==> src/rtl/convolution_coprocessor_index_sequencer.sv <==
// rtl/convolution_coprocessor_index_sequencer.sv - index/control sequencer for the convolution coprocessor
// Walks output rows i and valid taps j, driving X/H read addresses and MAC/accumulator/Y-write strobes.

module convolution_coprocessor_comparatorLessThan #(
    parameter int WIDTH = 7
) (
    input  logic [WIDTH-1:0] a,
    input  logic [WIDTH-1:0] b,
    output logic             lt
);
    assign lt = (a < b);
endmodule

module convolution_coprocessor_index_sequencer #(
    parameter int DATA_WIDTH = 6,
    parameter int PIPE_LAT   = 2
) (
    input  logic                  clk_i,
    input  logic                  rst_i,
    input  logic                  start_i,
    input  logic [DATA_WIDTH-1:0] sizeX_i,
    input  logic [DATA_WIDTH-1:0] sizeH_i,
    output logic                  busy_o,
    output logic                  done_o,
    output logic [DATA_WIDTH-1:0] addrX_o,
    output logic [DATA_WIDTH-1:0] addrH_o,
    output logic                  mac_en_o,
    output logic                  acc_clear_o,
    output logic [DATA_WIDTH:0]   addrY_o,
    output logic                  y_we_o
);
    localparam int CW = $clog2(PIPE_LAT + 2);
    localparam logic [DATA_WIDTH:0]   ONE_W = 1;
    localparam logic [DATA_WIDTH-1:0] ONE_D = 1;

    typedef enum logic [2:0] {
        S_IDLE,
        S_ROW,
        S_MAC,
        S_DRAIN,
        S_WRITE,
        S_DONE
    } state_t;

    state_t state, state_nxt;

    logic [DATA_WIDTH-1:0] size_x, size_h, j;
    logic [DATA_WIDTH:0]   i, size_y;
    logic [CW-1:0]         drain_cnt;
    logic                  i_lt_h, i_lt_x;
    logic [DATA_WIDTH-1:0] j_start, j_end;
    logic                  last_tap, last_row;

    convolution_coprocessor_comparatorLessThan #(.WIDTH(DATA_WIDTH + 1)) u_lt_h (
        .a  (i),
        .b  ({1'b0, size_h}),
        .lt (i_lt_h)
    );

    convolution_coprocessor_comparatorLessThan #(.WIDTH(DATA_WIDTH + 1)) u_lt_x (
        .a  (i),
        .b  ({1'b0, size_x}),
        .lt (i_lt_x)
    );

    // When i >= sizeH the true j_start is < sizeX, so the low-bit modular result is exact.
    assign size_y   = {1'b0, size_x} + {1'b0, size_h} - ONE_W;
    assign j_start  = i_lt_h ? '0 : (i[DATA_WIDTH-1:0] - size_h + ONE_D);
    assign j_end    = i_lt_x ? i[DATA_WIDTH-1:0] : (size_x - ONE_D);
    assign last_tap = (j == j_end);
    assign last_row = (i == size_y - ONE_W);

    always_ff @(posedge clk_i or posedge rst_i) begin
        if (rst_i) begin
            state <= S_IDLE;
        end else begin
            state <= state_nxt;
        end
    end

    always_comb begin
        state_nxt   = state;
        busy_o      = 1'b1;
        done_o      = 1'b0;
        mac_en_o    = 1'b0;
        acc_clear_o = 1'b0;
        y_we_o      = 1'b0;
        case (state)
            S_IDLE: begin
                busy_o = 1'b0;
                if (start_i) begin
                    if (sizeX_i != '0 && sizeH_i != '0) state_nxt = S_ROW;
                    else                                state_nxt = S_DONE;
                end
            end
            S_ROW: begin
                acc_clear_o = 1'b1;
                state_nxt   = S_MAC;
            end
            S_MAC: begin
                mac_en_o = 1'b1;
                if (last_tap) state_nxt = (PIPE_LAT == 0) ? S_WRITE : S_DRAIN;
            end
            S_DRAIN: begin
                if (drain_cnt == '0) state_nxt = S_WRITE;
            end
            S_WRITE: begin
                y_we_o    = 1'b1;
                state_nxt = last_row ? S_DONE : S_ROW;
            end
            S_DONE: begin
                done_o    = 1'b1;
                state_nxt = S_IDLE;
            end
            default: state_nxt = S_IDLE;
        endcase
    end

    always_ff @(posedge clk_i or posedge rst_i) begin
        if (rst_i) begin
            size_x    <= '0;
            size_h    <= '0;
            i         <= '0;
            j         <= '0;
            drain_cnt <= '0;
        end else begin
            case (state)
                S_IDLE: begin
                    if (start_i) begin
                        size_x <= sizeX_i;
                        size_h <= sizeH_i;
                        i      <= '0;
                    end
                end
                S_ROW:   j <= j_start;
                S_MAC: begin
                    if (!last_tap) j <= j + ONE_D;
                    else           drain_cnt <= CW'(PIPE_LAT - 1);
                end
                S_DRAIN: begin
                    if (drain_cnt != '0) drain_cnt <= drain_cnt - 1'b1;
                end
                S_WRITE: begin
                    if (!last_row) i <= i + ONE_W;
                end
                default: ;
            endcase
        end
    end

    assign addrX_o = j;
    assign addrH_o = i[DATA_WIDTH-1:0] - j;
    assign addrY_o = i;

endmodule

==> config.mk <==
export PLATFORM = ihp-sg13g2
export DESIGN_NAME = convolution_coprocessor_index_sequencer
export DESIGN_NICKNAME = d
export VERILOG_FILES = /design/src/rtl/convolution_coprocessor_index_sequencer.sv
export SDC_FILE = /design/constraint.sdc
export NUM_CORES = 1
export LEC_CHECK = 0
export BUFFER_PORTS_ARGS = -buffer_cell sg13g2_buf_2
export CORE_MARGIN = 17
export CORE_UTILIZATION = 25
export DETAILED_ROUTE_END_ITERATION = 12
export HOLD_SLACK_MARGIN = 0.05
export PLACE_DENSITY = 0.5
export SLEW_MARGIN = 20
export SYNTH_ARGS = -nofsm -noshare
export SYNTH_HDL_FRONTEND = slang
export SYNTH_HIERARCHICAL = 1
export SYNTH_SLANG_ARGS = --single-unit
==> constraint.sdc <==
create_clock -name clk_i -period 1.9 [get_ports clk_i]
set_clock_uncertainty 0.2 [all_clocks]
set_input_delay 0.19 -clock clk_i [delete_from_list [all_inputs] [get_ports clk_i]]
set_output_delay 0.19 -clock clk_i [all_outputs]
set_load 0.02 [all_outputs]
==> qor.txt, run 1 <==
Row cnt = 38
Gate Count Post-Synth = 394
CP Capture Type = register
Most frequent cells after synthesis = o21ai_1 (37), dfrbpq_1 (30), xnor2_1 (29)
Pre-antenna DRT Iters = 4
Synth Flop Type = dfrbpq_1
Total CTS buffers = 9
DR vias/cell = 6.16
Count of cell types in the netlist = 35
Max-slew violations = 0
Place WS = -59.7 ps
GR Util All Layers = 5.51%
Period utilization = 98.3%
Initial antenna violation count = 0
Die width = 180 um
CTS sink cnt = 30
Crit path launch = size_h[1]
Die height = 180 um
Hold Path Class = reg -> reg
Crit path time final = 1870 ps
CTS H-Tree Depth = 3
Kind of critical path = reg -> reg
CTS tree = built
Post-Route WL = 13,400 um
Clk slew on worst S/H paths = 30 ps
Slew headroom = 83.9%
Final RePlAce weighted congestion = 0.503
DP Wirelength = 10,500 um
R2r setup slk = 30 ps
Depth of the most critical reg-to-reg path = 11
WL/cell = 26.1 um
Remaining DRCs = 0
Reg-to-Reg Start = size_h[1]
Number of diodes = 0
Unrepaired setup endpoints after global routing = true
Layout cell share with drive strength beyond 1 = 19.8%
Final setup margin = 32.0 ps
Later-pin clock latency in the skew report = 170 ps
Avg Cell Area, Syn = 13.5 sq um
Area leader, netlist = dfrbpq_1
Worst setup SP type = register
Final Hold Fails = 0
Die area = 32,400 sq um
Setup Viol. Count Final = 0
Worst EP arrival = 1720 ps
Leakage power = 919 nW
ANT nets after route = 0
IR drop worst, VDD = 8.62 mV
Count leader, synth = o21ai_1
Vias = 3,164
Synthesized area = 5330 sq um
Ys Warns = 5
Clock root buffer master = buf_8
PortBufs = 38
Top-area cell type share of the netlist area = 27.6%
Total Nets Final = 529
Initial Util = 25.5%
Crit path max fanout = 7
Final core utilization = 31.6%
Status = finished clean
Final setup TNS = 0 ps
Critical path required time = 1750 ps
Flops & latches, synth = 30
Dominant cells by area after synthesis = dfrbpq_1 (28%), xnor2_1 (7.9%), o21ai_1 (6.3%)
N_taps = 0
Worst Tran Pin Value = 403 ps
Vias in the first global route = 3,146
Pwr dens = 749 nW/um^2
Core ar. = 20,900 sq um
Largest net degree at the start of global routing = 9
Initial DRC Count = 154
Max-fanout violation count = 0
Max cap viols = 0
IO Count = 39
First-pass GRT wire length = 20,700 um
Worst setup endpoint = addrY_o[0]
Grt total ovfl = 0
Sequential-to-total area share from yosys stat = 27.6%
Buffer depth of the longest clock path = 2
Max Clk Rate = 535 MHz
Reg-to-Reg End = addrY_o[0]
Syn-to-layout area delta = 23.6%
critical path: stages (launching register included):
cell and delay (ps):
dfrbpq_2 220, a22oi_1 120, buf_2 110, nor4_2 240, nor3_2 80, o21ai_1 110, a22oi_1 90, a221oi_1 170
buf_2 130, buf_8 80, nand2b_1 60, a21o_1 120
how the worst min path moves through the flow:
stage,cells after the start,from,slack (ps),to
2_1_floorplan,2,drain_cnt[1],60,drain_cnt[1]
3_3_place_gp,2,drain_cnt[1],70,drain_cnt[1]
3_5_place_dp,2,drain_cnt[1],80,drain_cnt[1]
4_1_cts,2,drain_cnt[1],80,drain_cnt[1]
5_1_grt,2,drain_cnt[1],100,drain_cnt[1]
6_report,2,drain_cnt[1],80,drain_cnt[1]
area by class of cell:
cell class,count,area [sq um]
multi-input cells,319,3520
fillers,1447,14300
clock buffers,9,212
clock inverters,2,10.9
flip-flops and latches,30,1490
inverters,25,138
repair buffers,125,1200
tie cells,4,29.0
per-stage QoR:
| step | instances | area, sq um | hold WS [ps] | power [mW] |
|---|---|---|---|---|
| after detailed placement | 476 | 5920 | 77.6 | 4.17 |
| after floorplan | 397 | 5350 | 56.1 | 3.42 |
| after global routing | 514 | 6590 | 98.9 | 5.32 |
| after global placement | 476 | 5920 | 70.4 | 4.15 |
| final | 514 | 6590 | 80.9 | 4.94 |
| after CTS | 500 | 6360 | 84.7 | 4.79 |
logic make-up (layout without fill, tap and decap cells):
logic type      after synthesis  in the layout  share of synthesized area, %
simple gates                171            171                          30.3
compound gates               92             92                          18.0
buf+inv                      44            161                          7.79
xor+xnor                     41             41                          11.2
flops                        30             30                          27.6
mux                          15             15                          5.10
other cells                   1              4                         0.136
power breakdown:
group          internal [mW]  switching [mW]
Clock                  0.350           0.213
Sequential              1.21           0.250
Combinational           1.35            1.56
state kept, by name, summed over array words and instances (netlist names):
| register | flops |
|---|---|
| state | 3 |
| size_x | 6 |
| addrX_o | 6 |
| drain_cnt | 2 |
| size_h | 6 |
| addrY_o | 7 |
metal layers:
layer   global-route usage, %  vias to the layer above  wire length, um
Metal3                   9.40                       57             6230
Metal1                      -                     1650                -
Metal2                   13.0                     1457             6940
Metal4                      0                        0              238
Metal5                      0                        -                0
placed cells by master, fill, tap and decap left out, types with 7 or more instances in the layout:
cell,instances
a21o_1,11
a21oi_1,19
a221oi_1,12
a22oi_1,10
and2_1,10
buf_1,55
buf_2,52
buf_8,14
dfrbpq_1,21
dfrbpq_2,9
dlygate4sd3_1,12
inv_1,26
mux2_1,15
nand2_1,21
nand2b_1,21
nand3_1,10
nand4_1,9
nor2_1,21
nor2_2,7
nor2b_1,19
nor3_1,16
o21ai_1,37
xnor2_1,29
xor2_1,12
repair_timing:
item | 4_1_cts | 5_1_grt
endpoints found under the hold margin | 12 | 0
endpoints found under the setup margin | 5 | 18
pin swaps | 1 | 11
setup buffers | 1 | 14
hold buffers | 12 | 0
resized for setup | 2 | 29
(Power assumes the default switching activity.)
==> run 2, diff against run 1 <==
- ABC_AREA: unset -> 1
- PLACE_DENSITY: 0.5 -> 0.51
==> qor.txt, run 2 <==
Final core utilization = 32.1% (was 31.6%)
Max-slew violations = 0 (unchanged)
Synthesized area = 4760 sq um (was 5330 sq um)
Sequential-to-total area share from yosys stat = 30.9% (was 27.6%)
Die width = 172 um (was 180 um)
Gate Count Post-Synth = 384 (was 394)
Worst EP arrival = 1690 ps (was 1720 ps)
Avg Cell Area, Syn = 12.4 sq um (was 13.5 sq um)
Area leader, netlist = dfrbpq_1 (unchanged)
Die area = 29,600 sq um (was 32,400 sq um)
WL Metal3 = 5300 um (was 6230 um)
Pre-antenna DRT Iters = 4 (unchanged)
Setup Viol. Count Final = 0 (unchanged)
Metal2 WL = 5550 um (was 6940 um)
Critical path required time = 1800 ps (was 1750 ps)
Syn-to-layout area delta = 22.7% (was 23.6%)
Layout cell share with drive strength beyond 1 = 22.9% (was 19.8%)
Max Clk Rate = 561 MHz (was 535 MHz)
IO Count = 39 (unchanged)
Worst Tran Pin Value = 331 ps (was 403 ps)
Largest net degree at the start of global routing = 9 (unchanged)
Crit path time final = 1780 ps (was 1870 ps)
Kind of critical path = reg -> reg (unchanged)
Final RePlAce weighted congestion = 0.483 (was 0.503)
DP Area = 5340 sq um (was 5920 sq um)
Crit path max fanout = 8 (was 7)
Vias in the first global route = 2,701 (was 3,146)
Max FFs per register = 7 (unchanged)
Post-Route WL = 11,000 um (was 13,400 um)
Period utilization = 93.9% (was 98.3%)
Row cnt = 35 (was 38)
CTS H-Tree Depth = 3 (unchanged)
Worst setup SP type = register (unchanged)
N_taps = 0 (unchanged)
PortBufs = 38 (unchanged)
Buffer depth of the longest clock path = 2 (unchanged)
Metal4 wire length = 147 um (was 238 um)
Leakage power = 789 nW (was 919 nW)
Max-fanout violation count = 0 (unchanged)
Top-area cell type share of the netlist area = 30.9% (was 27.6%)
Place WS = -10.4 ps (was -59.7 ps)
Initial DRC Count = 104 (was 154)
CTS sink cnt = 30 (unchanged)
Dominant cells by area after synthesis = dfrbpq_1 (31%), xnor2_1 (12%), nand2_1 (9.3%) (was dfrbpq_1 (28%), xnor2_1 (7.9%), o21ai_1 (6.3%))
Slew headroom = 86.8% (was 83.9%)
Tot Pwr = 3.97 mW (was 4.94 mW)
Max cap viols = 0 (unchanged)
Final setup margin = 117 ps (was 32.0 ps)
CP Capture Type = register (unchanged)
WL/cell = 22.5 um (was 26.1 um)
DP Wirelength = 9060 um (was 10,500 um)
CTS tree = built (unchanged)
IR drop worst, VDD = 10.4 mV (was 8.62 mV)
Count leader, synth = nand2_1 (was o21ai_1)
First-pass GRT wire length = 17,100 um (was 20,700 um)
Synth Flop Type = dfrbpq_1 (unchanged)
Flops & latches, synth = 30 (unchanged)
Clock root buffer master = buf_4 (was buf_8)
DR vias/cell = 5.28 (was 6.16)
Count of cell types in the netlist = 28 (was 35)
Number of diodes = 0 (unchanged)
Pwr dens = 680 nW/um^2 (was 749 nW/um^2)
GR Util All Layers = 5.24% (was 5.51%)
Most frequent cells in the layout = nand2_1 (60), inv_1 (50), buf_2 (44) (was buf_1 (55), buf_2 (52), o21ai_1 (37))
Design area = 5840 sq um (was 6590 sq um)
Vias = 2,582 (was 3,164)
Remaining DRCs = 0 (unchanged)
Initial Util = 26.2% (was 25.5%)
Final Hold Fails = 0 (unchanged)
Most frequent cells after synthesis = nand2_1 (61), inv_1 (49), nor2_1 (44) (was o21ai_1 (37), dfrbpq_1 (30), xnor2_1 (29))
ANT nets after route = 0 (unchanged)
Total CTS buffers = 9 (unchanged)
Status = finished clean (unchanged)
Initial antenna violation count = 0 (unchanged)
Total Nets Final = 504 (was 529)
Ys Warns = 5 (unchanged)
Core ar. = 18,200 sq um (was 20,900 sq um)
Leading cell type in the layout, fill and taps excluded = nand2_1 (was buf_1)
Grt total ovfl = 0 (unchanged)
Clk slew on worst S/H paths = 40 ps (was 30 ps)
Die height = 172 um (was 180 um)
Later-pin clock latency in the skew report = 220 ps (was 170 ps)
Hold Path Class = reg -> reg (unchanged)
==> run 2: cell types whose count changed after synthesis, sizes merged, moves of 12 or more <==
cell,previous run,this run
inv,25,56
buf,19,7
o21ai,37,21
nor2,28,50
a221oi,12,0
nand2b,23,8
nand2,22,87
nor2b,21,7
==> run 2: path summary, 6_finish.rpt <==
path / slack, ps / startpoint / cells after the start / to
hold / removal: 80 / drain_cnt[1] / 2 / drain_cnt[1]
max in group asynchronous: 990 / rst_i / 4 / addrY_o[3]
setup reg to reg: 120 / size_x[1] / 14 / addrX_o[0]
min in group asynchronous: 150 / rst_i / 2 / addrY_o[1]
setup / recovery: 120 / size_x[1] / 14 / addrX_o[0]
hold reg to reg: 80 / drain_cnt[1] / 2 / drain_cnt[1]
==> run 2: through the flow <==
stage	std cells	hold slack (ps)	TNS, ps
detailed placement	456	68.4	-17.8
floorplan	387	49.0	0
global route	489	112	-6.41
CTS	480	79.3	0
finish	489	80.4	0
global placement	456	64.0	-3.03
==> run 2: per-layer routing <==
layer   track usage [%]  part of all wire [%]
Metal2             12.0                    50
Metal3             9.25                    48
Metal4                0                   1.3
Metal5                0                     0
==> run 2: cell families (layout without fill, tap and decap cells) <==
logic type / count (synthesis) / in the layout / synth area share (%)
AOI/OAI and AO/OA: 42 / 42 / 8.38
xor gates and xnor gates: 49 / 49 / 15.0
buffers and inverters: 63 / 165 / 8.43
DFF: 30 / 30 / 30.9
muxes: 7 / 7 / 2.67
other: 1 / 4 / 0.153
and+or+nand+nor: 192 / 192 / 34.5
==> run 2: cell type report <==
| class | count | area (sq um) |
|---|---|---|
| Timing Repair Buffer | 98 | 940 |
| Tie cell | 4 | 29.0 |
| Clock inverter | 2 | 10.9 |
| Inverter | 56 | 334 |
| Sequential cell | 30 | 1480 |
| Multi-Input combinational cell | 290 | 2910 |
| Clock buffer | 9 | 131 |
| Fill cell | 1264 | 12300 |
==> run 2: worst max-delay path: stages (launching register included) <==
cell and delay, ps:
dfrbpq_2 200, buf_1 130, nor2_1 130, nand2b_2 100, nor2_1 90, xnor2_1 110, xnor2_1 110, nand4_1 130
nand2_1 70, nand2_1 60, nand2_1 60, nand2b_2 70, buf_4 100, nor2_1 50, a21oi_1 30
==> run 2: power breakdown <==
part	total [mW]	switching, mW	internal (mW)
registers	1.33	0.167	1.17
logic	2.30	1.29	1.01
clock network	0.334	0.157	0.176
==> run 2: repair_timing <==
| item | in CTS | in global routing |
|---|---|---|
| setup endpoints to repair | 10 | 10 |
| resized for setup | 4 | 16 |
| pin swaps | 0 | 8 |
| setup buffers | 1 | 9 |
| hold buffers | 13 | 0 |
| hold endpoints to repair | 13 | 0 |
